The PDK used here is ASAP7 with modified .lib files: the timing, capacitance and power values were changed, while the .lef, .gds and wire RC files are unchanged. All results below are for the modified .lib, and differ from what the original PDK gives.

`config.mk`:
```
export PLATFORM = asap7
export DESIGN_NAME = chunked_add_sub_comp
export DESIGN_NICKNAME = d
export VERILOG_FILES = /design/src/rtl/chunked_add_sub_comp.sv
export SDC_FILE = /design/constraint.sdc
export NUM_CORES = 1
export LEC_CHECK = 0
export BUFFER_PORTS_ARGS = -buffer_cell BUFx2_ASAP7_75t_R
export CAP_MARGIN = 20
export CORE_MARGIN = 0.75
export CORE_UTILIZATION = 58
export CORNER = WC
export DETAILED_ROUTE_END_ITERATION = 8
export PLACE_DENSITY = 0.83
export SLEW_MARGIN = 10
export SYNTH_ARGS = -nofsm -noshare
export SYNTH_HDL_FRONTEND = slang
export SYNTH_SLANG_ARGS = --single-unit
export WC_NLDM_LIB_FILES = /design/modified/asap7sc7p5t_AO_RVT_SS_nldm_211120.lib /design/modified/asap7sc7p5t_INVBUF_RVT_SS_nldm_220122.lib /design/modified/asap7sc7p5t_OA_RVT_SS_nldm_211120.lib /design/modified/asap7sc7p5t_SIMPLE_RVT_SS_nldm_211120.lib /design/modified/asap7sc7p5t_SEQ_RVT_SS_nldm_220123.lib
```
`constraint.sdc`:
```
# times in ps, capacitances in fF
create_clock -name clk -period 790 [get_ports clk]
set_input_delay 79 -clock clk [delete_from_list [all_inputs] [get_ports clk]]
set_output_delay 79 -clock clk [all_outputs]
set_load 2 [all_outputs]
```
`src/rtl/chunked_add_sub_comp.sv`:
```
// chunked_add_sub_comp
//
// Multi-cycle add / subtract / compare unit. The operands are NUM_SIZE bits
// wide and are processed CHUNK_SIZE bits per clock. A single chunk adder and
// a registered carry do the work, which keeps this unit small enough to act
// as a narrow arithmetic or branch-compare resource in the RV32I execute path.
//
// Ports:
//   clk          clock; all state changes on the rising edge
//   nRst         asynchronous active-low reset
//   inValid      request valid (only looked at in IDLE)
//   inReady      unit can accept; high only in IDLE
//   op           00 ADD, 01 SUB, 10 CMPS (signed), 11 CMPU (unsigned)
//   dIn0, dIn1   operands; latched when the request is accepted
//   outValid     result and flags valid; high only in DONE
//   outReady     consumer accepts the result
//   result       dIn0 + dIn1 for ADD, dIn0 - dIn1 for every other op
//   carryOut     final carry; for non-ADD ops, 1 means no borrow
//   overflow     signed overflow of the performed operation
//   equal, lessThan, greaterThan
//                compare flags for dIn0 vs dIn1; all 0 for ADD
module chunked_add_sub_comp #(
  parameter int NUM_SIZE   = 32,
  parameter int CHUNK_SIZE = 8
) (
  input  logic                clk,
  input  logic                nRst,
  input  logic                inValid,
  output logic                inReady,
  input  logic [1:0]          op,
  input  logic [NUM_SIZE-1:0] dIn0,
  input  logic [NUM_SIZE-1:0] dIn1,
  output logic                outValid,
  input  logic                outReady,
  output logic [NUM_SIZE-1:0] result,
  output logic                carryOut,
  output logic                overflow,
  output logic                equal,
  output logic                lessThan,
  output logic                greaterThan
);

  localparam int NUM_CHUNKS = NUM_SIZE / CHUNK_SIZE;
  localparam int IDX_W      = (NUM_CHUNKS > 1) ? $clog2(NUM_CHUNKS) : 1;
  localparam logic [IDX_W-1:0] LAST_IDX = IDX_W'(NUM_CHUNKS - 1);

  localparam logic [1:0] OP_ADD  = 2'b00;
  localparam logic [1:0] OP_CMPU = 2'b11;

  typedef enum logic [1:0] {
    S_IDLE = 2'd0,
    S_RUN  = 2'd1,
    S_DONE = 2'd2
  } state_t;

  state_t               state_q, state_d;
  logic [IDX_W-1:0]     idx_q, idx_d;
  logic                 carry_q, carry_d;
  logic                 zero_q, zero_d;
  logic [1:0]           op_q, op_d;
  logic [NUM_SIZE-1:0]  a_q, a_d;
  logic [NUM_SIZE-1:0]  b_q, b_d;
  logic [NUM_SIZE-1:0]  result_q, result_d;
  logic                 carry_out_q, carry_out_d;
  logic                 overflow_q, overflow_d;
  logic                 equal_q, equal_d;
  logic                 less_q, less_d;
  logic                 greater_q, greater_d;

  logic                  inv;
  logic [CHUNK_SIZE-1:0] a_chunk;
  logic [CHUNK_SIZE-1:0] b_chunk;
  logic [CHUNK_SIZE-1:0] b_inv;
  logic [CHUNK_SIZE:0]   sum;
  logic                  last_chunk;
  logic                  cin_msb;
  logic                  ovf_calc;
  logic                  zero_all;
  logic                  lt_calc;

  // Shared chunk adder. Subtraction is a + ~b + 1, and the +1 is the
  // initial carry that is loaded at acceptance. The chunk is picked with
  // constant slices so the mux stays simple and lint-clean.
  always_comb begin
    inv     = (op_q != OP_ADD);
    a_chunk = '0;
    b_chunk = '0;
    for (int k = 0; k < NUM_CHUNKS; k++) begin
      if (idx_q == IDX_W'(k)) begin
        a_chunk = a_q[k*CHUNK_SIZE +: CHUNK_SIZE];
        b_chunk = b_q[k*CHUNK_SIZE +: CHUNK_SIZE];
      end
    end
    b_inv      = b_chunk ^ {CHUNK_SIZE{inv}};
    sum        = {1'b0, a_chunk} + {1'b0, b_inv} + {{CHUNK_SIZE{1'b0}}, carry_q};
    last_chunk = (idx_q == LAST_IDX);
    // The carry into the MSB is recovered from the sum bit of the top
    // position. This only means something on the last chunk.
    cin_msb    = a_chunk[CHUNK_SIZE-1] ^ b_inv[CHUNK_SIZE-1] ^ sum[CHUNK_SIZE-1];
    ovf_calc   = cin_msb ^ sum[CHUNK_SIZE];
    zero_all   = zero_q & (sum[CHUNK_SIZE-1:0] == '0);
    lt_calc    = (op_q == OP_CMPU) ? ~sum[CHUNK_SIZE] : (sum[CHUNK_SIZE-1] ^ ovf_calc);
  end

  // Next-state logic. The partial sums overwrite the consumed chunks of a_q,
  // so no separate accumulator is needed. The visible result and flags only
  // change on the last chunk, which keeps them holding their old values
  // through IDLE and RUN.
  always_comb begin
    state_d     = state_q;
    idx_d       = idx_q;
    carry_d     = carry_q;
    zero_d      = zero_q;
    op_d        = op_q;
    a_d         = a_q;
    b_d         = b_q;
    result_d    = result_q;
    carry_out_d = carry_out_q;
    overflow_d  = overflow_q;
    equal_d     = equal_q;
    less_d      = less_q;
    greater_d   = greater_q;

    unique case (state_q)
      S_IDLE: begin
        if (inValid) begin
          a_d     = dIn0;
          b_d     = dIn1;
          op_d    = op;
          idx_d   = '0;
          carry_d = (op != OP_ADD);
          zero_d  = 1'b1;
          state_d = S_RUN;
        end
      end

      S_RUN: begin
        for (int k = 0; k < NUM_CHUNKS; k++) begin
          if (idx_q == IDX_W'(k)) begin
            a_d[k*CHUNK_SIZE +: CHUNK_SIZE] = sum[CHUNK_SIZE-1:0];
          end
        end
        carry_d = sum[CHUNK_SIZE];
        zero_d  = zero_all;
        if (last_chunk) begin
          result_d    = a_d;
          carry_out_d = sum[CHUNK_SIZE];
          overflow_d  = ovf_calc;
          equal_d     = inv & zero_all;
          less_d      = inv & lt_calc;
          greater_d   = inv & ~lt_calc & ~zero_all;
          idx_d       = '0;
          state_d     = S_DONE;
        end else begin
          idx_d = idx_q + IDX_W'(1);
        end
      end

      S_DONE: begin
        if (outReady) begin
          state_d = S_IDLE;
        end
      end

      default: begin
        state_d = S_IDLE;
      end
    endcase
  end

  // State and output registers. An asynchronous reset aborts any
  // operation that is in flight and clears every visible output.
  always_ff @(posedge clk or negedge nRst) begin
    if (!nRst) begin
      state_q     <= S_IDLE;
      idx_q       <= '0;
      carry_q     <= 1'b0;
      zero_q      <= 1'b0;
      op_q        <= OP_ADD;
      a_q         <= '0;
      b_q         <= '0;
      result_q    <= '0;
      carry_out_q <= 1'b0;
      overflow_q  <= 1'b0;
      equal_q     <= 1'b0;
      less_q      <= 1'b0;
      greater_q   <= 1'b0;
    end else begin
      state_q     <= state_d;
      idx_q       <= idx_d;
      carry_q     <= carry_d;
      zero_q      <= zero_d;
      op_q        <= op_d;
      a_q         <= a_d;
      b_q         <= b_d;
      result_q    <= result_d;
      carry_out_q <= carry_out_d;
      overflow_q  <= overflow_d;
      equal_q     <= equal_d;
      less_q      <= less_d;
      greater_q   <= greater_d;
    end
  end

  // The handshake outputs are decoded from the state register alone.
  assign inReady     = (state_q == S_IDLE);
  assign outValid    = (state_q == S_DONE);
  assign result      = result_q;
  assign carryOut    = carry_out_q;
  assign overflow    = overflow_q;
  assign equal       = equal_q;
  assign lessThan    = less_q;
  assign greaterThan = greater_q;

endmodule

```
`asap7_excerpts/config.mk`:
```
# Some lines of asap7/config.mk
# A value set with ?= is a default, which the design's own settings replace.
export DONT_USE_CELLS          = *x1p*_ASAP7* *xp*_ASAP7*
export DONT_USE_CELLS          += SDF* ICG*
export PLACE_DENSITY ?= 0.60
export MIN_ROUTING_LAYER       ?= M2
export MIN_CLK_ROUTING_LAYER   ?= M4
export MAX_ROUTING_LAYER       ?= M7
```
`asap7_excerpts/tech.lef`:
```
# Some lines of asap7/lef/asap7_tech_1x_201209.lef
LAYER M2
  TYPE ROUTING ;
  DIRECTION HORIZONTAL ;
  WIDTH 0.018 ;
  PITCH 0.045 0.036 ;
END M2
LAYER M3
  TYPE ROUTING ;
  DIRECTION VERTICAL ;
  PITCH 0.036 ;
  WIDTH 0.018 ;
END M3
LAYER M4
  TYPE ROUTING ;
  DIRECTION HORIZONTAL ;
  PITCH 0.048 ;
  WIDTH 0.024 ;
END M4
LAYER M5
  TYPE ROUTING ;
  DIRECTION VERTICAL ;
  PITCH 0.048 ;
  WIDTH 0.024 ;
END M5
LAYER M6
  TYPE ROUTING ;
  DIRECTION HORIZONTAL ;
  PITCH 0.064 ;
  WIDTH 0.032 ;
END M6
LAYER M7
  TYPE ROUTING ;
  DIRECTION VERTICAL ;
  PITCH 0.064 ;
  WIDTH 0.032 ;
  TYPE ROUTING ;
  DIRECTION VERTICAL ;
END M7
# Some lines of asap7/lef/asap7sc7p5t_28_R_1x_220121a.lef
SITE asap7sc7p5t
  CLASS CORE ;
  SIZE 0.054 BY 0.270 ;
END asap7sc7p5t
```
`asap7_excerpts/setRC.tcl`:
```
# Some lines of asap7/setRC.tcl
# kohm/um and fF/um, for estimates until the routed wires are extracted.
set_layer_rc -layer M2 -resistance 4.62311E-02 -capacitance 1.84542E-01
set_layer_rc -layer M3 -resistance 3.63251E-02 -capacitance 1.53955E-01
set_layer_rc -layer M4 -resistance 2.03083E-02 -capacitance 1.89434E-01
set_layer_rc -layer M5 -resistance 1.93005E-02 -capacitance 1.71593E-01
set_layer_rc -layer M6 -resistance 1.18619E-02 -capacitance 1.76146E-01
set_layer_rc -layer M7 -resistance 1.25311E-02 -capacitance 1.47030E-01
set_wire_rc -signal -resistance 3.23151E-02 -capacitance 1.73323E-01
set_wire_rc -clock -resistance 5.13971E-02 -capacitance 1.44549E-01
```
`asap7_excerpts/modified/cells.lib`:
```
/* modified .lib: these are not the original PDK's values */
/* An excerpt, not the whole library; the values are the modified ones that the flow read. Cells:
   for some kinds of gate, the type with the most instances after synthesis of the first run. It
   also covers part of the worst setup path after synthesis of the first run. Some of that path's
   arcs have their delay table, with only the index points near the path's slews and loads. Of an
   arc's conditions, only those that set its delay on the path are kept. Further tables are
   examples, with their first few index points only. Units and nominal conditions, the same in each
   file, are given once. Everything else is left out. */
/* /design/modified/asap7sc7p5t_AO_RVT_SS_nldm_211120.lib (modified) */
library (asap7sc7p5t_AO_RVT_SS_nldm_211120) {
  delay_model : table_lookup;
  capacitive_load_unit (1,ff);
  leakage_power_unit : "1pW";
  time_unit : "1ps";
  voltage_unit : "1V";
  nom_voltage : 0.63;
  lu_table_template (delay_template_7x7_x1) {
    variable_1 : input_net_transition;
    variable_2 : total_output_net_capacitance;
  }
  power_lut_template (power_template_7x7_x1) {
    variable_1 : input_transition_time;
    variable_2 : total_output_net_capacitance;
  }
  cell (AO21x1_ASAP7_75t_R) {
    area : 0.08748;
    leakage_power () {
      value : 1132.85;
    }
    pin (Y) {
      direction : output;
      function : "(A1 * A2) + (B)";
      timing () {
        related_pin : "B";
        timing_sense : positive_unate;
        timing_type : combinational;
        when : "(!A1 * A2)";
        cell_fall (delay_template_7x7_x1) {
          index_1 ("20, 40");
          index_2 ("0.72, 1.44");
          values ( \
            "25.1285, 28.4643", \
            "28.5173, 31.8549" \
          );
        }
      }
      internal_power () {
        related_pin : "B";
        when : "(!A1 * !A2)";
        rise_power (power_template_7x7_x1) {
          index_1 ("5, 10, 20");
          index_2 ("0.72, 1.44, 2.88");
          values ( \
            "0.0520175, 0.0537239, 0.055028", \
            "0.0505107, 0.0522831, 0.0537105", \
            "0.0477403, 0.0493086, 0.0510844" \
          );
        }
      }
    }
    pin (A1) {
      direction : input;
      capacitance : 0.648278;
    }
    pin (A2) {
      direction : input;
      capacitance : 0.665598;
    }
    pin (B) {
      direction : input;
      capacitance : 0.666718;
    }
  }
}
/* /design/modified/asap7sc7p5t_INVBUF_RVT_SS_nldm_220122.lib (modified) */
library (asap7sc7p5t_INVBUF_RVT_SS_nldm_211120) {
  lu_table_template (delay_template_7x7_x1) {
    variable_1 : input_net_transition;
    variable_2 : total_output_net_capacitance;
  }
  power_lut_template (power_template_7x7_x1) {
    variable_1 : input_transition_time;
    variable_2 : total_output_net_capacitance;
  }
  cell (BUFx2_ASAP7_75t_R) {
    area : 0.0729;
    leakage_power () {
      value : 641.206;
    }
    pin (Y) {
      direction : output;
      function : "A";
    }
    pin (A) {
      direction : input;
      capacitance : 0.75975;
    }
  }
  cell (BUFx6f_ASAP7_75t_R) {
    area : 0.1458;
    pin (Y) {
      direction : output;
      function : "A";
      timing () {
        related_pin : "A";
        timing_sense : positive_unate;
        timing_type : combinational;
        cell_rise (delay_template_7x7_x1) {
          index_1 ("10, 20");
          index_2 ("5.76, 11.52");
          values ( \
            "17.8756, 22.4074", \
            "20.2956, 24.8269" \
          );
        }
      }
    }
    pin (A) {
      direction : input;
      capacitance : 1.67886;
    }
  }
  cell (INVx1_ASAP7_75t_R) {
    area : 0.04374;
    leakage_power () {
      value : 459.653;
    }
    pin (Y) {
      direction : output;
      function : "!A";
      timing () {
        related_pin : "A";
        timing_sense : negative_unate;
        timing_type : combinational;
        cell_fall (delay_template_7x7_x1) {
          index_1 ("40, 80, 160");
          index_2 ("1.44, 2.88");
          values ( \
            "27.7695, 37.6706", \
            "38.0608, 51.9528", \
            "51.7664, 70.909" \
          );
        }
      }
      internal_power () {
        related_pin : "A";
        rise_power (power_template_7x7_x1) {
          index_1 ("5, 10, 20");
          index_2 ("0.72, 1.44");
          values ( \
            "0.0594446, 0.0603623", \
            "0.0577453, 0.0590533", \
            "0.0557982, 0.0567025" \
          );
        }
      }
    }
    pin (A) {
      direction : input;
      capacitance : 0.682944;
    }
  }
}
/* /design/modified/asap7sc7p5t_OA_RVT_SS_nldm_211120.lib (modified) */
library (asap7sc7p5t_OA_RVT_SS_nldm_211120) {
  lu_table_template (delay_template_7x7_x1) {
    variable_1 : input_net_transition;
    variable_2 : total_output_net_capacitance;
  }
  cell (OA211x2_ASAP7_75t_R) {
    area : 0.11664;
    pin (Y) {
      direction : output;
      function : "(A1 * B * C) + (A2 * B * C)";
      timing () {
        related_pin : "B";
        timing_sense : positive_unate;
        timing_type : combinational;
        when : "(A1 * A2 * C)";
        cell_fall (delay_template_7x7_x1) {
          index_1 ("5, 10, 20");
          index_2 ("1.44, 2.88, 5.76");
          values ( \
            "52.1486, 58.2946, 67.9775", \
            "53.8252, 59.9883, 69.6726", \
            "56.9958, 63.1563, 72.8256" \
          );
        }
      }
    }
    pin (A1) {
      direction : input;
      capacitance : 0.484194;
    }
    pin (A2) {
      direction : input;
      capacitance : 0.515101;
    }
    pin (B) {
      direction : input;
      capacitance : 0.390488;
    }
    pin (C) {
      direction : input;
      capacitance : 0.401417;
    }
  }
  cell (OA21x2_ASAP7_75t_R) {
    area : 0.10206;
    leakage_power () {
      value : 1871.76;
    }
    pin (Y) {
      direction : output;
      function : "(A1 * B) + (A2 * B)";
    }
    pin (A1) {
      direction : input;
      capacitance : 0.548915;
    }
    pin (A2) {
      direction : input;
      capacitance : 0.580929;
    }
    pin (B) {
      direction : input;
      capacitance : 0.568821;
    }
  }
}
/* /design/modified/asap7sc7p5t_SIMPLE_RVT_SS_nldm_211120.lib (modified) */
library (asap7sc7p5t_SIMPLE_RVT_SS_nldm_211120) {
  lu_table_template (delay_template_7x7_x1) {
    variable_1 : input_net_transition;
    variable_2 : total_output_net_capacitance;
  }
  cell (AND2x2_ASAP7_75t_R) {
    area : 0.08748;
    leakage_power () {
      value : 858.215;
    }
    pin (Y) {
      direction : output;
      function : "(A * B)";
    }
    pin (A) {
      direction : input;
      capacitance : 0.581745;
    }
    pin (B) {
      direction : input;
      capacitance : 0.637504;
    }
  }
  cell (AND5x2_ASAP7_75t_R) {
    area : 0.2916;
    pin (Y) {
      direction : output;
      function : "(A * B * C * D * E)";
      timing () {
        related_pin : "E";
        timing_sense : positive_unate;
        timing_type : combinational;
        cell_rise (delay_template_7x7_x1) {
          index_1 ("10, 20, 40");
          index_2 ("5.76, 11.52");
          values ( \
            "76.4455, 97.4877", \
            "78.8733, 99.9905", \
            "82.8599, 103.922" \
          );
        }
      }
    }
    pin (A) {
      direction : input;
      capacitance : 1.21006;
    }
    pin (B) {
      direction : input;
      capacitance : 1.15063;
    }
    pin (C) {
      direction : input;
      capacitance : 1.18601;
    }
    pin (D) {
      direction : input;
      capacitance : 1.14658;
    }
    pin (E) {
      direction : input;
      capacitance : 1.12849;
    }
  }
  cell (FAx1_ASAP7_75t_R) {
    area : 0.20412;
    pin (CON) {
      direction : output;
      function : "(!A * !B) + (!A * !CI) + (!B * !CI)";
      timing () {
        related_pin : "B";
        timing_sense : negative_unate;
        timing_type : combinational;
        when : "(!A * CI)";
        cell_rise (delay_template_7x7_x1) {
          index_1 ("20, 40");
          index_2 ("0.72, 1.44, 2.88, 5.76");
          values ( \
            "22.9261, 29.1476, 41.4586, 65.2626", \
            "26.8247, 33.0425, 45.1813, 69.1262" \
          );
        }
      }
    }
    pin (SN) {
      direction : output;
      function : "(A * B * !CI) + (A * !B * CI) + (!A * B * CI) + (!A * !B * !CI)";
    }
    pin (A) {
      direction : input;
      capacitance : 1.95045;
    }
    pin (B) {
      direction : input;
      capacitance : 2.13413;
    }
    pin (CI) {
      direction : input;
      capacitance : 1.61948;
    }
  }
  cell (MAJx2_ASAP7_75t_R) {
    area : 0.13122;
    leakage_power () {
      value : 1372.23;
    }
    pin (Y) {
      direction : output;
      function : "(A * B) + (A * C) + (B * C)";
    }
    pin (A) {
      direction : input;
      capacitance : 0.644821;
    }
    pin (B) {
      direction : input;
      capacitance : 1.21363;
    }
    pin (C) {
      direction : input;
      capacitance : 1.02384;
    }
  }
  cell (NAND2x1_ASAP7_75t_R) {
    area : 0.08748;
    leakage_power () {
      value : 642.537;
    }
    pin (Y) {
      direction : output;
      function : "(!A) + (!B)";
      timing () {
        related_pin : "B";
        timing_sense : negative_unate;
        timing_type : combinational;
        cell_fall (delay_template_7x7_x1) {
          index_1 ("10, 20, 40, 80");
          index_2 ("0.72, 1.44, 2.88");
          values ( \
            "8.44976, 10.9934, 16.0143", \
            "10.7853, 13.6837, 18.7014", \
            "13.9215, 17.9017, 24.1675", \
            "17.8206, 23.2804, 31.9447" \
          );
        }
      }
    }
    pin (A) {
      direction : input;
      capacitance : 1.33185;
    }
    pin (B) {
      direction : input;
      capacitance : 1.3312;
    }
  }
  cell (NOR2x1_ASAP7_75t_R) {
    area : 0.08748;
    leakage_power () {
      value : 554.537;
    }
    pin (Y) {
      direction : output;
      function : "(!A * !B)";
      timing () {
        related_pin : "A";
        timing_sense : negative_unate;
        timing_type : combinational;
        cell_rise (delay_template_7x7_x1) {
          index_1 ("5, 10");
          index_2 ("0.72, 1.44");
          values ( \
            "17.2914, 23.0576", \
            "19.3152, 25.1241" \
          );
        }
      }
    }
    pin (A) {
      direction : input;
      capacitance : 1.25047;
    }
    pin (B) {
      direction : input;
      capacitance : 1.27102;
    }
  }
  cell (OR2x2_ASAP7_75t_R) {
    area : 0.08748;
    leakage_power () {
      value : 824.938;
    }
    pin (Y) {
      direction : output;
      function : "(A) + (B)";
    }
    pin (A) {
      direction : input;
      capacitance : 0.614944;
    }
    pin (B) {
      direction : input;
      capacitance : 0.632867;
    }
  }
  cell (OR4x1_ASAP7_75t_R) {
    area : 0.10206;
    pin (Y) {
      direction : output;
      function : "(A) + (B) + (C) + (D)";
      timing () {
        related_pin : "D";
        timing_sense : positive_unate;
        timing_type : combinational;
        cell_fall (delay_template_7x7_x1) {
          index_1 ("10, 20");
          index_2 ("1.44, 2.88");
          values ( \
            "45.5961, 52.7658", \
            "46.8763, 54.0438" \
          );
        }
      }
    }
    pin (A) {
      direction : input;
      capacitance : 0.720184;
    }
    pin (B) {
      direction : input;
      capacitance : 0.662844;
    }
    pin (C) {
      direction : input;
      capacitance : 0.657609;
    }
    pin (D) {
      direction : input;
      capacitance : 0.68243;
    }
  }
  cell (TIEHIx1_ASAP7_75t_R) {
    area : 0.04374;
    leakage_power () {
      value : 0.519119;
    }
    pin (H) {
      direction : output;
      function : "1";
    }
  }
  cell (XNOR2x2_ASAP7_75t_R) {
    area : 0.16038;
    leakage_power () {
      value : 1115.19;
    }
    pin (Y) {
      direction : output;
      function : "(A * B) + (!A * !B)";
      timing () {
        related_pin : "B";
        timing_sense : negative_unate;
        timing_type : combinational;
        when : "!A";
        cell_rise (delay_template_7x7_x1) {
          index_1 ("10, 20");
          index_2 ("1.44, 2.88, 5.76");
          values ( \
            "40.7512, 45.6221, 54.5712", \
            "43.5062, 48.3696, 57.34" \
          );
        }
      }
    }
    pin (A) {
      direction : input;
      capacitance : 0.902191;
    }
    pin (B) {
      direction : input;
      capacitance : 0.858791;
    }
  }
}
/* /design/modified/asap7sc7p5t_SEQ_RVT_SS_nldm_220123.lib (modified) */
library (asap7sc7p5t_SEQ_RVT_SS_nldm_220123) {
  lu_table_template (delay_template_7x7) {
    variable_1 : input_net_transition;
    variable_2 : total_output_net_capacitance;
  }
  power_lut_template (passive_power_template_7x1) {
    variable_1 : input_transition_time;
  }
  cell (DFFASRHQNx1_ASAP7_75t_R) {
    area : 0.37908;
    leakage_power () {
      value : 1481.62;
    }
    pin (QN) {
      direction : output;
      function : "IQN";
      timing () {
        related_pin : "CLK";
        timing_sense : non_unate;
        timing_type : rising_edge;
        cell_rise (delay_template_7x7) {
          index_1 ("5, 10, 20");
          index_2 ("2.88, 5.76, 11.52");
          values ( \
            "72.7683, 89.5042, 118.599", \
            "74.1579, 90.8932, 119.99", \
            "76.9537, 93.6893, 122.783" \
          );
        }
      }
    }
    pin (CLK) {
      direction : input;
      capacitance : 0.48172;
      internal_power () {
        when : "(!D * !RESETN * !SETN * !QN)";
        rise_power (passive_power_template_7x1) {
          index_1 ("5, 10");
          values ( \
            "0.148588, 0.147487" \
          );
        }
      }
    }
    pin (D) {
      direction : input;
      capacitance : 0.58587;
    }
    pin (RESETN) {
      direction : input;
      capacitance : 0.781468;
    }
    pin (SETN) {
      direction : input;
      capacitance : 1.13932;
    }
    ff (IQN,IQNN) {
      clear : "!SETN";
      clocked_on : "CLK";
      next_state : "!D";
      preset : "!RESETN";
    }
  }
}
```
# results with the modified .lib
After elaboration in Yosys (flattened, before gate mapping)
Cells that the tools add are included.
{"block": "word_totals", "register_bits": 109, "in_bits": 70, "out_inout_bits": 39, "word_cells": 74}
{"block": "classes", "add_sub_neg": 3, "n_eq_ne": 9, "muxes": 26, "n_bitwise": 13, "reduce_logical": 10}
{"cell": "two-way mux 8 bit", "count": 12}
{"cell": "one-hot mux 32 bit (2 select lines)", "count": 1}
{"cell": "two-way mux 32 bit", "count": 1}
{"cell": "two-way mux 2 bit", "count": 5}
{"cell": "adder 8 x 8 -> 9 bit", "count": 1}
{"cell": "adder 9 x 1 -> 9 bit", "count": 1}
{"cell": "equality test 2 bit (second input constant)", "count": 4}
{"cell": "zero test 8 bit", "count": 1}
{"cell": "XOR 8 bit", "count": 1}
{"cell": "one-hot mux 2 bit (3 select lines)", "count": 1}
{"cell": "AND reduction 2 bit", "count": 3}
{"cell": "nonzero test 2 bit", "count": 3}
{"cell": "AND 1 bit", "count": 5}
{"cell": "equality test 2 x 1 -> 1 bit (second input constant)", "count": 2}
{"cell": "zero test 2 bit", "count": 2}
{"cell": "inequality test 2 bit (second input constant)", "count": 2}
{"cell": "one-hot mux 1 bit (2 select lines)", "count": 2}
{"cell": "one-hot mux 2 bit (2 select lines)", "count": 1}
{"cell": "XOR 1 bit", "count": 4}
{"cell": "two-way mux 1 bit", "count": 3}
{"cell": "inverter 1 bit", "count": 3}
{"cell": "AND reduction 3 bit", "count": 1}
{"cell": "adder 2 x 1 -> 2 bit (second input constant)", "count": 1}
{"cell": "inequality test 2 x 1 -> 1 bit (second input constant)", "count": 1}

Longest topological paths before layout
Gate-level depths: netlist of the first run.
{"block": "logic_depth", "depth_word": 15, "ltp_mapped": 18, "mapped_depth_nobuf": 13}

Worst setup path before layout of the first run
Ideal clock, no wire load.
{"block": "synth_path", "kind": "reg2reg", "start": "register idx_q[0]", "end": "register equal_q, in the netlist equal", "setup_time_ps": 29.1, "arrival_ps": 706.6, "setup_slack_ps": 54.3, "path_stages_with_launch": 19, "synth_period_minus_slack_ps": 735.7, "path_cell_list": "DFFASRHQNx1 -> BUFx12f -> BUFx12f -> BUFx6f -> BUFx3 -> BUFx2 -> NAND2x1 -> OA211x2 -> AO21x1 -> XNOR2x2 -> FAx1 -> INVx1 -> FAx1 -> XNOR2x2 -> XNOR2x2 -> AND5x2 -> NAND2x1 -> OR4x1 -> OAI22x1"}
{"block": "synth_between", "elab_chain_cells": 11, "word_cells_on_any_way": 19}
{"element": "start: declaration", "line_no": "57", "source": "logic [IDX_W-1:0] idx_q, idx_d;"}
{"element": "start signal: assignment", "line_no": "190", "source": "idx_q <= idx_d;"}
{"element": "zero test 2 bit", "line_no": "89", "source": "if (idx_q == IDX_W'(k)) begin"}
{"element": "two-way mux 8 bit (4 in series)", "line_no": "89"}
{"element": "XOR 8 bit", "line_no": "94", "source": "b_inv = b_chunk ^ {CHUNK_SIZE{inv}};"}
{"element": "adder 8 x 8 -> 9 bit", "line_no": "95", "source": "sum = {1'b0, a_chunk} + {1'b0, b_inv} + {{CHUNK_SIZE{1'b0}}, carry_q};"}
{"element": "adder 9 x 1 -> 9 bit", "line_no": "95"}
{"element": "zero test 8 bit", "line_no": "101", "source": "zero_all = zero_q & (sum[CHUNK_SIZE-1:0] == '0);"}
{"element": "AND 1 bit", "line_no": "101"}
{"element": "AND 1 bit", "line_no": "149", "source": "equal_d = inv & zero_all;"}
{"element": "end signal: assignment", "line_no": "199", "source": "equal_q <= equal_d;"}
{"element": "end: declaration", "line_no": "66", "source": "logic equal_q, equal_d;"}
Several ways; a longest one is shown, not always the timed one.
A chain may end at the register's enable or synchronous reset.

Worst setup path in the final report of the first run
Same ends and word-level chain as after synthesis.

Use of the excerpt's cells after synthesis of the first run
{"cell_type": "DFFASRHQNx1", "count": 109, "area_um2": 41.320}
{"cell_type": "INVx1", "count": 107, "area_um2": 4.680}
{"cell_type": "AO21x1", "count": 71, "area_um2": 6.211}
{"cell_type": "NAND2x1", "count": 49, "area_um2": 4.287}
{"cell_type": "NOR2x1", "count": 41, "area_um2": 3.587}
{"cell_type": "AND2x2", "count": 39, "area_um2": 3.412}
{"cell_type": "OA21x2", "count": 37, "area_um2": 3.776}
{"cell_type": "BUFx2", "count": 35, "area_um2": 2.552}
{"cell_type": "OA211x2", "count": 25, "area_um2": 2.916}
{"cell_type": "OR2x2", "count": 16, "area_um2": 1.400}
{"cell_type": "XNOR2x2", "count": 15, "area_um2": 2.406}
{"cell_type": "MAJx2", "count": 5, "area_um2": 0.656}
{"cell_type": "OR4x1", "count": 3, "area_um2": 0.306}
{"cell_type": "FAx1", "count": 2, "area_um2": 0.408}
{"cell_type": "AND5x2", "count": 1, "area_um2": 0.292}
{"cell_type": "BUFx6f", "count": 1, "area_um2": 0.146}
{"cell_type": "TIEHIx1", "count": 1, "area_um2": 0.044}
{"cell_type": "other types (26)", "count": 128, "area_um2": 17.933}
{"cell_type": "all cells", "count": 685, "area_um2": 96.330}

Cell delays on the worst setup path before layout of the first run
Ideal clock, no wire load.
{"block": "synth_launch", "kind": "reg2reg", "launch_clock_arrival_ps": 0.0}
{"cell_type": "DFFASRHQNx1", "arc": "CLK -> QN", "edge_in_out": "rise -> rise", "input_slew_ps": 0.0, "fanout": 1, "load_fF": 3.26, "arc_delay_ps": 73.6, "out_arrival_ps": 73.6}
{"cell_type": "BUFx12f", "arc": "A -> Y", "edge_in_out": "rise -> rise", "input_slew_ps": 50.5, "fanout": 10, "load_fF": 17.27, "arc_delay_ps": 29.1, "out_arrival_ps": 102.7}
{"cell_type": "BUFx12f", "arc": "A -> Y", "edge_in_out": "rise -> rise", "input_slew_ps": 19.8, "fanout": 10, "load_fF": 10.24, "arc_delay_ps": 20.0, "out_arrival_ps": 122.7}
{"cell_type": "BUFx6f", "arc": "A -> Y", "edge_in_out": "rise -> rise", "input_slew_ps": 13.3, "fanout": 10, "load_fF": 7.91, "arc_delay_ps": 20.4, "out_arrival_ps": 143.1}
{"cell_type": "BUFx3", "arc": "A -> Y", "edge_in_out": "rise -> rise", "input_slew_ps": 16.9, "fanout": 10, "load_fF": 8.20, "arc_delay_ps": 28.4, "out_arrival_ps": 171.5}
{"cell_type": "BUFx2", "arc": "A -> Y", "edge_in_out": "rise -> rise", "input_slew_ps": 30.4, "fanout": 10, "load_fF": 8.08, "arc_delay_ps": 38.0, "out_arrival_ps": 209.5}
{"cell_type": "NAND2x1", "arc": "B -> Y", "edge_in_out": "rise -> fall", "input_slew_ps": 42.6, "fanout": 1, "load_fF": 0.39, "arc_delay_ps": 12.3, "out_arrival_ps": 221.8}
{"cell_type": "OA211x2", "arc": "B -> Y", "edge_in_out": "fall -> fall", "input_slew_ps": 13.2, "fanout": 1, "load_fF": 0.67, "arc_delay_ps": 51.5, "out_arrival_ps": 273.3}
{"cell_type": "AO21x1", "arc": "B -> Y", "edge_in_out": "fall -> fall", "input_slew_ps": 20.3, "fanout": 1, "load_fF": 0.77, "arc_delay_ps": 25.4, "out_arrival_ps": 298.8}
{"cell_type": "XNOR2x2", "arc": "B -> Y", "edge_in_out": "fall -> fall", "input_slew_ps": 11.5, "fanout": 1, "load_fF": 2.13, "arc_delay_ps": 41.0, "out_arrival_ps": 339.8}
{"cell_type": "FAx1", "arc": "B -> CON", "edge_in_out": "fall -> rise", "input_slew_ps": 21.0, "fanout": 4, "load_fF": 2.65, "arc_delay_ps": 39.7, "out_arrival_ps": 379.5}
{"cell_type": "INVx1", "arc": "A -> Y", "edge_in_out": "rise -> fall", "input_slew_ps": 68.9, "fanout": 1, "load_fF": 1.62, "arc_delay_ps": 36.8, "out_arrival_ps": 416.3}
{"cell_type": "FAx1", "arc": "CI -> CON", "edge_in_out": "fall -> rise", "input_slew_ps": 38.8, "fanout": 2, "load_fF": 1.62, "arc_delay_ps": 32.2, "out_arrival_ps": 448.5}
{"cell_type": "XNOR2x2", "arc": "A -> Y", "edge_in_out": "rise -> fall", "input_slew_ps": 51.6, "fanout": 2, "load_fF": 1.67, "arc_delay_ps": 61.0, "out_arrival_ps": 509.4}
{"cell_type": "XNOR2x2", "arc": "B -> Y", "edge_in_out": "fall -> rise", "input_slew_ps": 18.7, "fanout": 4, "load_fF": 2.58, "arc_delay_ps": 47.0, "out_arrival_ps": 556.4}
{"cell_type": "AND5x2", "arc": "E -> Y", "edge_in_out": "rise -> rise", "input_slew_ps": 25.4, "fanout": 1, "load_fF": 1.33, "arc_delay_ps": 63.7, "out_arrival_ps": 620.2}
{"cell_type": "NAND2x1", "arc": "B -> Y", "edge_in_out": "rise -> fall", "input_slew_ps": 27.7, "fanout": 1, "load_fF": 0.68, "arc_delay_ps": 11.8, "out_arrival_ps": 632.0}
{"cell_type": "OR4x1", "arc": "D -> Y", "edge_in_out": "fall -> fall", "input_slew_ps": 12.5, "fanout": 3, "load_fF": 2.68, "arc_delay_ps": 52.1, "out_arrival_ps": 684.1}
{"cell_type": "OAI22x1", "arc": "B1 -> Y", "edge_in_out": "fall -> rise", "input_slew_ps": 30.0, "fanout": 1, "load_fF": 0.59, "arc_delay_ps": 22.5, "out_arrival_ps": 706.6}
{"block": "synth_path_end", "arrival_ps": 706.6, "required_ps": 760.9, "setup_slack_ps": 54.3}

# results with the modified .lib
==> out/results.tsv, run 1 <==
stage	metric	value	unit
grt	number of global-route vias before repair	6513	
clocking	clock sink count	109	
synthesis	Synth top area share	42.9	%
layout	synth-to-layout area growth	15.3	%
critical_path	number of cells traversed by the worst register-to-register path	12	
critical_path	cell with the most instances on the worst path	XNOR2x2_ASAP7_75t_R	
sta	fin. max-slew vios	0	
clocking	buffer levels on the longest clock path	2	
critical_path	slowest cell on the critical path	DFFASRHQNx1_ASAP7_75t_R	
critical_path	type of destination of the critical path	register	
synthesis	mapped cell area	96.3	um^2
job	MaxCap Viol Count	0	
synthesis	dominant cells by area after synthesis	DFFASRHQNx1_ASAP7_75t_R, AO21x1_ASAP7_75t_R, INVx1_ASAP7_75t_R	
sta	share of the clock period used by the worst path	89.1	%
synthesis	fraction of the yosys area taken by sequential cells	42.9	%
floorplanning	Die Area	207	um^2
critical_path	Setup CP Type	register to register	
placed_design	RePlAce Congestion	0.614	
synthesis	most used flip-flop cell after synthesis	DFFASRHQNx1_ASAP7_75t_R	
critical_path	crit path to	equal	
floorplanning	Core Footprint	163	um^2
critical_path	Worst Path Max Fanout	26	
routing	via count of the routed design	7021	
critical_path	worst setup slack for register-to-register paths	86	ps
critical_path	critical path launch point	idx_q[0]	
sta	Fin Hold WS	7.53	ps
critical_path	kind of launch point of the worst setup path	register	
sta	final hold violations	0	
synthesis	count of distinct cell types in the synthesized netlist	43	
critical_path	R2R Path Start	idx_q[0]	
critical_path	Critical Path RT	830	ps
placed_design	total placed cells including tap cells	966	
critical_path	total stage count of the critical path	12	
routing	final antenna-violating net count	0	
clocking	number of setup buffers added after CTS	0	
routing	M3 WL post-DR	996	um
synthesis	Synth Register Bits	109	
sta	fmax	1.42	GHz
routing	highest metal used	M5	
routing	Via density	7.14	
clocking	CTS-repair resized insts	0	
floorplanning	Die Y-Extent	14.4	um
clocking	clock tree root driver cell	BUFx4_ASAP7_75t_R	
layout	antenna fix cells	0	
floorplanning	number of top-level design ports	109	
grt	total track usage	12.0	%
sta	Worst Tran Pin Value	242	ps
layout	fraction of layout cells with a size suffix above 1	33.3	%
critical_path	Crit path max-delay family	simple AND/OR/NAND/NOR gates	
run_status	result of the run	completed	
critical_path	ordered list of cells on the worst path	BUFx2 > NAND2x1 > OA211x2 > NOR2x1 > XNOR2x2 > FAx1 > XNOR2x2 > XNOR2x2 > AND5x2 > NAND2x1 > OR4x1 > OAI22x1	
routing	Residual DRC	0	
clocking	H-tree levels	3	
synthesis	mean instance size in the synthesized netlist	0.141	um^2
routing	length of the first detailed-routing pass in iterations	4	
synthesis	proportion of register bits with asynchronous set or reset after synthesis	100	%
grt	first-pass GRT wire length	3210	um
routing	Total Routed Length	2020	um
routing	M2 Routed Length	674	um
clocking	clock latency on the worst-skew pair	71	ps
grt	overflow left after global routing	0	
min_path	Worst Hold Class	input port to asynchronous set/reset pin	
critical_path	data arrival time of the critical path	744	ps
sta	post-route setup TNS	0	ps
sta	worst clock skew	7.23	ps
routing	final routed wire length divided by cell count	2.05	um
synthesis	most area-hungry cell type in the Yosys netlist	DFFASRHQNx1_ASAP7_75t_R	
layout	fin cells	984	
layout	final layout net count	957	
routing	detailed-routed wire length on M4	247	um
routing	Iter 0 DRT Violations	205	
placed_design	total half-perimeter wirelength after legalization and detailed placement	1530	um
critical_path	Crit path largest cell delay	105	ps
clocking	CTS tree	done	
sta	Final min period	704	ps
synthesis	Ys Warns	1	
floorplanning	width of the die	14.4	um
placed_design	buffers added on ports	108	
sta	worst relative slew slack	24.2	%
clocking	number of buffers created by CTS	9	
clocking	clock slew at reported path FFs	36	ps
clocking	count of hold buffers inserted by post-cts repair	0	
critical_path	buffers plus inverters on the worst setup path	1	
grt	largest net degree at the start of global routing	78	
critical_path	critical register-to-register path endpoint	equal	
sta	unrepaired setup endpoints after global routing	false	
synthesis	count of mapped cells out of synthesis	685	
floorplanning	starting density of the core	59.1	%
floorplanning	Rows	47	
sta	setup-violating endpoint count in the final report	0	
cell families (layout without fill, tap and decap cells):
kind of cell	Yosys count	count (layout)	synth area share (%)
simple gates	169	169	16.3
compound gates	229	229	27.4
other cells	1	109	0.0454
buf+inv	150	247	8.87
xor+xnor	20	20	3.38
fa+ha+maj	7	7	1.10
flops	109	109	42.9
through the flow:
step / cell area [um^2] / setup slack (ps) / util, %
after floorplan: 101 / 54.3 / -
after global placement: 109 / 108 / 66.8
after detailed placement: 109 / 94.5 / 66.8
after CTS: 110 / 86.9 / 67.7
after global routing: 111 / 68.0 / 68.1
final: 111 / 86.3 / 68.1
cells in the final DEF (no fill, tap or decap), drive strengths merged:
cell type    n
AOI22       22
NOR3         1
OA21        37
NAND3        1
FA           2
AOI21        5
OA33         1
MAJ          5
AO32        29
XNOR2       18
AO21        71
AO211        7
OR2         16
NAND2       49
AOI211       5
DFFASRHQN  109
AO22         9
OAI22        2
OR3          4
BUF        135
OA211       25
AND4         2
AOI221       3
OAI21       10
OR4          3
XOR2         2
OA22         1
AO221        2
AND2        39
AND3         6
TIEHI      109
NOR2        47
INV        112
AND5         1
state kept, by name, summed over array words and instances, names as in the netlist:
register	flops
op_q	2
result	32
carry_q	1
b_q	32
state_q	2
greaterThan	1
overflow	1
carryOut	1
idx_q	2
a_q	32
zero_q	1
lessThan	1
equal	1
metal layers:
metal  GRT usage, %  vias up
M1                -     2591
M2             27.6     3750
M3             24.3      593
M4             2.42       87
M5             4.45        0
M6                0        0
M7                0        -
worst register-to-register path: stages, from the launching register on:
cell,delay [ps]
DFFASRHQNx1_ASAP7_75t_R,105
BUFx2_ASAP7_75t_R,84
NAND2x1_ASAP7_75t_R,21
OA211x2_ASAP7_75t_R,67
NOR2x1_ASAP7_75t_R,31
XNOR2x2_ASAP7_75t_R,59
FAx1_ASAP7_75t_R,34
XNOR2x2_ASAP7_75t_R,63
XNOR2x2_ASAP7_75t_R,49
AND5x2_ASAP7_75t_R,65
NAND2x1_ASAP7_75t_R,12
OR4x1_ASAP7_75t_R,57
OAI22x1_ASAP7_75t_R,26
final cells by class:
cell class	count	area, um^2
sequential	109	41.3
fill	840	52.0
tie	109	4.77
timing repair buffer	123	9.46
multi-input combinational	425	46.4
inverter	108	4.77
clock inverter	4	0.335
clock buffer	12	1.24
tap	94	2.74
synth_stat cells, types with 4 or more instances:
master and number:
AND2x2_ASAP7_75t_R 39, OR2x2_ASAP7_75t_R 16, NAND2x1_ASAP7_75t_R 49, AND3x1_ASAP7_75t_R 5, AO32x1_ASAP7_75t_R 29, AOI22x1_ASAP7_75t_R 22
OA211x2_ASAP7_75t_R 25, AOI211x1_ASAP7_75t_R 5, BUFx2_ASAP7_75t_R 35, AO211x2_ASAP7_75t_R 7, OAI21x1_ASAP7_75t_R 10, AOI21x1_ASAP7_75t_R 5
NOR2x1_ASAP7_75t_R 41, AO21x1_ASAP7_75t_R 71, NOR2x2_ASAP7_75t_R 6, MAJx2_ASAP7_75t_R 5, AO22x1_ASAP7_75t_R 9, DFFASRHQNx1_ASAP7_75t_R 109
OR3x1_ASAP7_75t_R 4, XNOR2x2_ASAP7_75t_R 15, OA21x2_ASAP7_75t_R 37, INVx1_ASAP7_75t_R 107
how the worst min path moves through the flow:
| stage | start | endpoint |
|---|---|---|
| 2_1_floorplan | nRst | a_q[0] |
| 3_3_place_gp | a_q[9] | a_q[9] |
| 3_5_place_dp | a_q[6] | a_q[6] |
| 4_1_cts | dIn1[10] | b_q[10] |
| 5_1_grt | nRst | result[8] |
| 6_report | nRst | result[8] |
Power of run 1 is left out: the tool's default activity adds up to more than one toggle a clock period on the data nets, which glitch-free logic cannot reach.
==> inputs of run 2 (changes only) <==
--- a/config.mk
+++ b/config.mk
@@ -8,10 +8,10 @@
 export BUFFER_PORTS_ARGS = -buffer_cell BUFx2_ASAP7_75t_R
 export CAP_MARGIN = 20
 export CORE_MARGIN = 0.75
-export CORE_UTILIZATION = 58
+export CORE_UTILIZATION = 55
 export CORNER = WC
 export DETAILED_ROUTE_END_ITERATION = 8
-export PLACE_DENSITY = 0.83
+export PLACE_DENSITY = 0.8
 export SLEW_MARGIN = 10
 export SYNTH_ARGS = -nofsm -noshare
 export SYNTH_HDL_FRONTEND = slang
# results with the modified .lib
==> out/results.tsv, run 2 (synthesis gave the netlist of run 1 again) <==
stage	metric	value	unit
run_status	result of the run	completed	
floorplanning	Die Y-Extent	14.7	um
floorplanning	Rows	48	
layout	top library cells by usage in the layout, fill and taps aside	BUFx2_ASAP7_75t_R, DFFASRHQNx1_ASAP7_75t_R, TIEHIx1_ASAP7_75t_R, INVx1_ASAP7_75t_R, AO21x1_ASAP7_75t_R	
sta	Final min period	730	ps
routing	Total Routed Length	1960	um
sta	post-route setup TNS	0	ps
layout	final core occ	65.7	%
routing	final routed wire length divided by cell count	1.98	um
routing	Residual DRC	0	
layout	most common cell after layout, fill and taps aside	BUFx2_ASAP7_75t_R	
placed_design	total half-perimeter wirelength after legalization and detailed placement	1480	um
layout	fraction of layout cells with a size suffix above 1	33.4	%
clocking	buffer levels on the longest clock path	2	
floorplanning	starting density of the core	56.4	%
critical_path	ordered list of cells on the worst path	BUFx2 > NOR2x1 > AO21x1 > AO21x1 > FAx1 > INVx1 > FAx1 > XNOR2x2 > XNOR2x2 > AND5x2 > NAND2x1 > OR4x1 > OAI22x1	
sta	final hold violations	0	
grt	largest net degree at the start of global routing	110	
grt	total track usage	11.2	%
critical_path	buffers plus inverters on the worst setup path	2	
layout	filler instances	938	
grt	number of global-route vias before repair	6282	
routing	detailed-routed wire length on M4	208	um
critical_path	total stage count of the critical path	13	
clocking	number of setup buffers added after CTS	0	
critical_path	number of cells traversed by the worst register-to-register path	13	
floorplanning	number of top-level design ports	109	
critical_path	data arrival time of the critical path	771	ps
critical_path	Crit path max-delay family	simple AND/OR/NAND/NOR gates	
routing	M2 Routed Length	699	um
clocking	clock latency on the worst-skew pair	71	ps
layout	synth-to-layout area growth	16.4	%
clocking	CTS-repair resized insts	0	
sta	setup-violating endpoint count in the final report	0	
routing	Iter 0 DRT Violations	265	
critical_path	crit path to	equal	
sta	fmax	1.37	GHz
job	MaxCap Viol Count	0	
critical_path	critical register-to-register path endpoint	equal	
critical_path	type of destination of the critical path	register	
layout	final layout net count	957	
clocking	CTS tree	done	
clocking	count of hold buffers inserted by post-cts repair	0	
sta	worst clock skew	7.08	ps
sta	share of the clock period used by the worst path	92.4	%
clocking	number of buffers created by CTS	9	
layout	antenna fix cells	0	
critical_path	worst setup slack for register-to-register paths	60	ps
sta	unrepaired setup endpoints after global routing	false	
sta	worst relative slew slack	26.3	%
critical_path	critical path launch point	idx_q[0]	
sta	Worst Tran Pin Value	236	ps
critical_path	kind of launch point of the worst setup path	register	
clocking	clock sink count	109	
clocking	clock slew at reported path FFs	36	ps
grt	overflow left after global routing	0	
placed_design	RePlAce Congestion	0.588	
critical_path	R2R Path Start	idx_q[0]	
placed_design	buffers added on ports	108	
clocking	H-tree levels	3	
critical_path	Crit path largest cell delay	103	ps
critical_path	Worst Path Max Fanout	34	
routing	Via density	7.03	
critical_path	Setup CP Type	register to register	
critical_path	Critical Path RT	831	ps
routing	length of the first detailed-routing pass in iterations	4	
routing	M3 WL post-DR	981	um
grt	first-pass GRT wire length	3080	um
floorplanning	width of the die	14.7	um
clocking	clock tree root driver cell	BUFx4_ASAP7_75t_R	
sta	fin. max-slew vios	0	
floorplanning	Die Area	217	um^2
min_path	Worst Hold Class	input port to asynchronous set/reset pin	
routing	final antenna-violating net count	0	
floorplanning	Core Footprint	171	um^2
critical_path	slowest cell on the critical path	DFFASRHQNx1_ASAP7_75t_R	
routing	via count of the routed design	6930	
run 2: worst reg2reg max path: cells and delay by family (launching register included):
kind,cells,stage delay (ps)
compound gates,3,83
flops,1,103
simple gates,4,194
fa+ha+maj,2,73
buf+inv,2,137
xor+xnor,2,112
run 2: how the worst min path moves through the flow:
| stage | from | end | slack [ps] | depth (start not counted) |
|---|---|---|---|---|
| after global placement | a_q[12] | a_q[12] | 62 | 1 |
| after detailed placement | zero_q | zero_q | 63 | 1 |
| final | nRst | result[3] | 10 | 2 |
| after CTS | dIn1[7] | b_q[7] | 22 | 2 |
| after global routing | nRst | result[3] | 6 | 2 |
| after floorplan | nRst | a_q[0] | 58 | 0 |
run 2: per-stage QoR:
step                      instances  hold WS (ps)  area [um^2]  setup slack [ps]
after global routing            986          5.64          112              42.0
after global placement          968          61.9          109              79.2
after detailed placement        968          63.0          109              67.7
after floorplan                 793          57.8          101              54.3
final                           986          10.1          112              60.0
after CTS                       984          22.4          111              62.8
run 2: layout make-up:
type                            count  area, um^2  area share (%)
Multi-Input combinational cell    425        46.4            41.4
Sequential cell                   109        41.3            36.9
Timing Repair Buffer              123        9.78            8.73
Inverter                          108        4.77            4.25
Tie cell                          109        4.77            4.25
Tap cell                           96        2.80            2.50
Clock buffer                       13        2.00            1.78
Clock inverter                      3       0.262           0.234
run 2: metal layers:
metal,GRT usage [%],vias to the layer above,share of wire (%)
M1,-,2592,-
M7,0,-,0
M3,22.9,467,50
M5,3.42,0,3.4
M4,2.29,71,11
M6,0,0,0
M2,26.5,3800,36
Power of run 2 is left out for the same reason.
==> inputs of run 3 (changes only) <==
--- a/config.mk
+++ b/config.mk
@@ -5,10 +5,11 @@
 export SDC_FILE = /design/constraint.sdc
 export NUM_CORES = 1
 export LEC_CHECK = 0
+export ABC_AREA = 1
 export BUFFER_PORTS_ARGS = -buffer_cell BUFx2_ASAP7_75t_R
 export CAP_MARGIN = 20
 export CORE_MARGIN = 0.75
-export CORE_UTILIZATION = 55
+export CORE_UTILIZATION = 56
 export CORNER = WC
 export DETAILED_ROUTE_END_ITERATION = 8
 export PLACE_DENSITY = 0.8
# results with the modified .lib
==> out/results.tsv, run 3 <==
stage	metric	value	unit
grt	total track usage	11.6	%
layout	top library cells by usage in the layout, fill and taps aside	BUFx2_ASAP7_75t_R, DFFASRHQNx1_ASAP7_75t_R, TIEHIx1_ASAP7_75t_R, INVx1_ASAP7_75t_R, AO21x1_ASAP7_75t_R	
clocking	CTS-repair resized insts	0	
critical_path	type of destination of the critical path	register	
floorplanning	starting density of the core	56.9	%
floorplanning	Die Y-Extent	14.9	um
routing	via count of the routed design	7355	
critical_path	Critical Path RT	838	ps
clocking	CTS tree	done	
layout	fraction of layout cells with a size suffix above 1	27.3	%
clocking	clock latency on the worst-skew pair	72	ps
synthesis	leading cell type by number of instances after synthesis	DFFASRHQNx1_ASAP7_75t_R	
floorplanning	number of top-level design ports	109	
sta	final hold violations	0	
sta	fmax	1.46	GHz
synthesis	mean instance size in the synthesized netlist	0.135	um^2
clocking	clock slew at reported path FFs	34	ps
synthesis	top cells by instance count after synthesis	DFFASRHQNx1_ASAP7_75t_R, INVx1_ASAP7_75t_R, AO21x1_ASAP7_75t_R	
sta	final setup margin	104	ps
job	MaxCap Viol Count	0	
sta	fin. max-slew vios	0	
placed_design	RePlAce Congestion	0.616	
routing	length of the first detailed-routing pass in iterations	4	
clocking	count of hold buffers inserted by post-cts repair	0	
routing	highest metal used	M5	
routing	final antenna-violating net count	0	
routing	Total Routed Length	2070	um
clocking	clock sink count	109	
grt	number of global-route vias before repair	6751	
grt	largest net degree at the start of global routing	70	
routing	M3 WL post-DR	1000	um
clocking	number of setup buffers added after CTS	0	
grt	first-pass GRT wire length	3360	um
routing	detailed-routed wire length on M4	230	um
synthesis	fraction of the yosys area taken by sequential cells	41.0	%
critical_path	kind of launch point of the worst setup path	register	
layout	most common cell after layout, fill and taps aside	BUFx2_ASAP7_75t_R	
synthesis	most area-hungry cell type in the Yosys netlist	DFFASRHQNx1_ASAP7_75t_R	
layout	final layout net count	1019	
routing	Residual DRC	0	
min_path	Worst Hold Class	input port to register	
critical_path	critical path launch point	idx_q[0]	
synthesis	count of distinct cell types in the synthesized netlist	39	
synthesis	dominant cells by area after synthesis	DFFASRHQNx1_ASAP7_75t_R, OAI21x1_ASAP7_75t_R, AO21x1_ASAP7_75t_R	
sta	worst clock skew	7.35	ps
sta	post-route setup TNS	0	ps
synthesis	Synth top area share	41.0	%
critical_path	Worst Path Max Fanout	12	
critical_path	R2R Path Start	idx_q[0]	
sta	Worst Tran Pin Value	286	ps
floorplanning	width of the die	14.9	um
critical_path	worst setup slack for register-to-register paths	104	ps
synthesis	count of mapped cells out of synthesis	744	
synthesis	most used flip-flop cell after synthesis	DFFASRHQNx1_ASAP7_75t_R	
routing	final routed wire length divided by cell count	1.97	um
placed_design	buffers added on ports	108	
critical_path	critical register-to-register path endpoint	greaterThan	
floorplanning	Core Footprint	177	um^2
grt	overflow left after global routing	0	
clocking	buffer levels on the longest clock path	2	
synthesis	mapped cell area	101	um^2
run_status	result of the run	completed	
sta	unrepaired setup endpoints after global routing	false	
critical_path	number of cells traversed by the worst register-to-register path	15	
sta	Final min period	686	ps
clocking	number of buffers created by CTS	9	
synthesis	Ys Warns	1	
sta	setup-violating endpoint count in the final report	0	
clocking	H-tree levels	3	
routing	M2 Routed Length	779	um
routing	Via density	7.00	
placed_design	placement-stage worst setup slack	111	ps
layout	antenna fix cells	0	
layout	synth-to-layout area growth	15.0	%
sta	share of the clock period used by the worst path	86.8	%
sta	worst relative slew slack	10.7	%
critical_path	data arrival time of the critical path	734	ps
routing	Iter 0 DRT Violations	173	
clocking	clock tree root driver cell	BUFx4_ASAP7_75t_R	
floorplanning	Die Area	222	um^2
critical_path	crit path to	greaterThan	
placed_design	total half-perimeter wirelength after legalization and detailed placement	1550	um
synthesis	Synth Register Bits	109	
critical_path	Setup CP Type	register to register	
synthesis	proportion of register bits with asynchronous set or reset after synthesis	100	%
floorplanning	Rows	49	
run 3: metrics by stage:
stage	cells	hold slack [ps]	area (um^2)	utilization, %
4_1_cts	1050	31.2	116	65.4
5_1_grt	1050	31.4	116	65.4
3_5_place_dp	1034	63.7	114	64.5
3_3_place_gp	1034	63.4	114	64.5
2_1_floorplan	852	57.8	106	-
6_report	1050	32.8	116	65.4
run 3: how the worst min path moves through the flow:
| stage | cells past startpoint | start | slack, ps | to |
|---|---|---|---|---|
| after global placement | 1 | result[31] | 63 | result[31] |
| final | 3 | outReady | 33 | state_q[1] |
| after CTS | 3 | outReady | 31 | state_q[1] |
| after detailed placement | 1 | result[31] | 64 | result[31] |
| after floorplan | 0 | nRst | 58 | a_q[0] |
| after global routing | 3 | outReady | 31 | state_q[1] |
run 3: final cells by class:
cell class	count	area (um^2)
multi-input cells	483	51.0
well taps	98	2.86
clock inverters	4	0.335
clock buffers	12	1.24
inverters	107	4.97
fillers	972	61.2
flip-flops and latches	109	41.3
tie cells	109	4.77
repair buffers	128	9.42
run 3: routing by layer:
| layer | up-vias | global-route usage [%] |
|---|---|---|
| M7 | - | 0 |
| M6 | 0 | 0 |
| M5 | 0 | 2.61 |
| M4 | 70 | 2.94 |
| M3 | 523 | 22.8 |
| M2 | 3992 | 28.7 |
| M1 | 2770 | - |
run 3: critical path, stage by stage, from the launching register on:
cell	delay [ps]
DFFASRHQNx1_ASAP7_75t_R	124
OR2x2_ASAP7_75t_R	72
INVx2_ASAP7_75t_R	29
AO221x1_ASAP7_75t_R	36
XOR2x2_ASAP7_75t_R	43
FAx1_ASAP7_75t_R	23
INVx1_ASAP7_75t_R	45
FAx1_ASAP7_75t_R	42
INVx1_ASAP7_75t_R	43
MAJx2_ASAP7_75t_R	36
AOI21x1_ASAP7_75t_R	18
XOR2x2_ASAP7_75t_R	55
NAND2x1_ASAP7_75t_R	24
AOI211x1_ASAP7_75t_R	16
NAND2x1_ASAP7_75t_R	29
AO21x2_ASAP7_75t_R	25
run 3: cells by family (layout without fill, tap and decap cells):
| group | Yosys count | after routing | synth area share [%] |
|---|---|---|---|
| buffers and inverters | 151 | 251 | 8.33 |
| flip-flops | 109 | 109 | 41.0 |
| AO/OA/AOI/OAI | 272 | 272 | 30.4 |
| adder cells (fa/ha/maj) | 5 | 5 | 0.796 |
| other | 1 | 109 | 0.0434 |
| AND/OR/NAND/NOR | 197 | 197 | 18.0 |
| XOR/XNOR | 9 | 9 | 1.43 |
Power of run 3 is left out for the same reason.
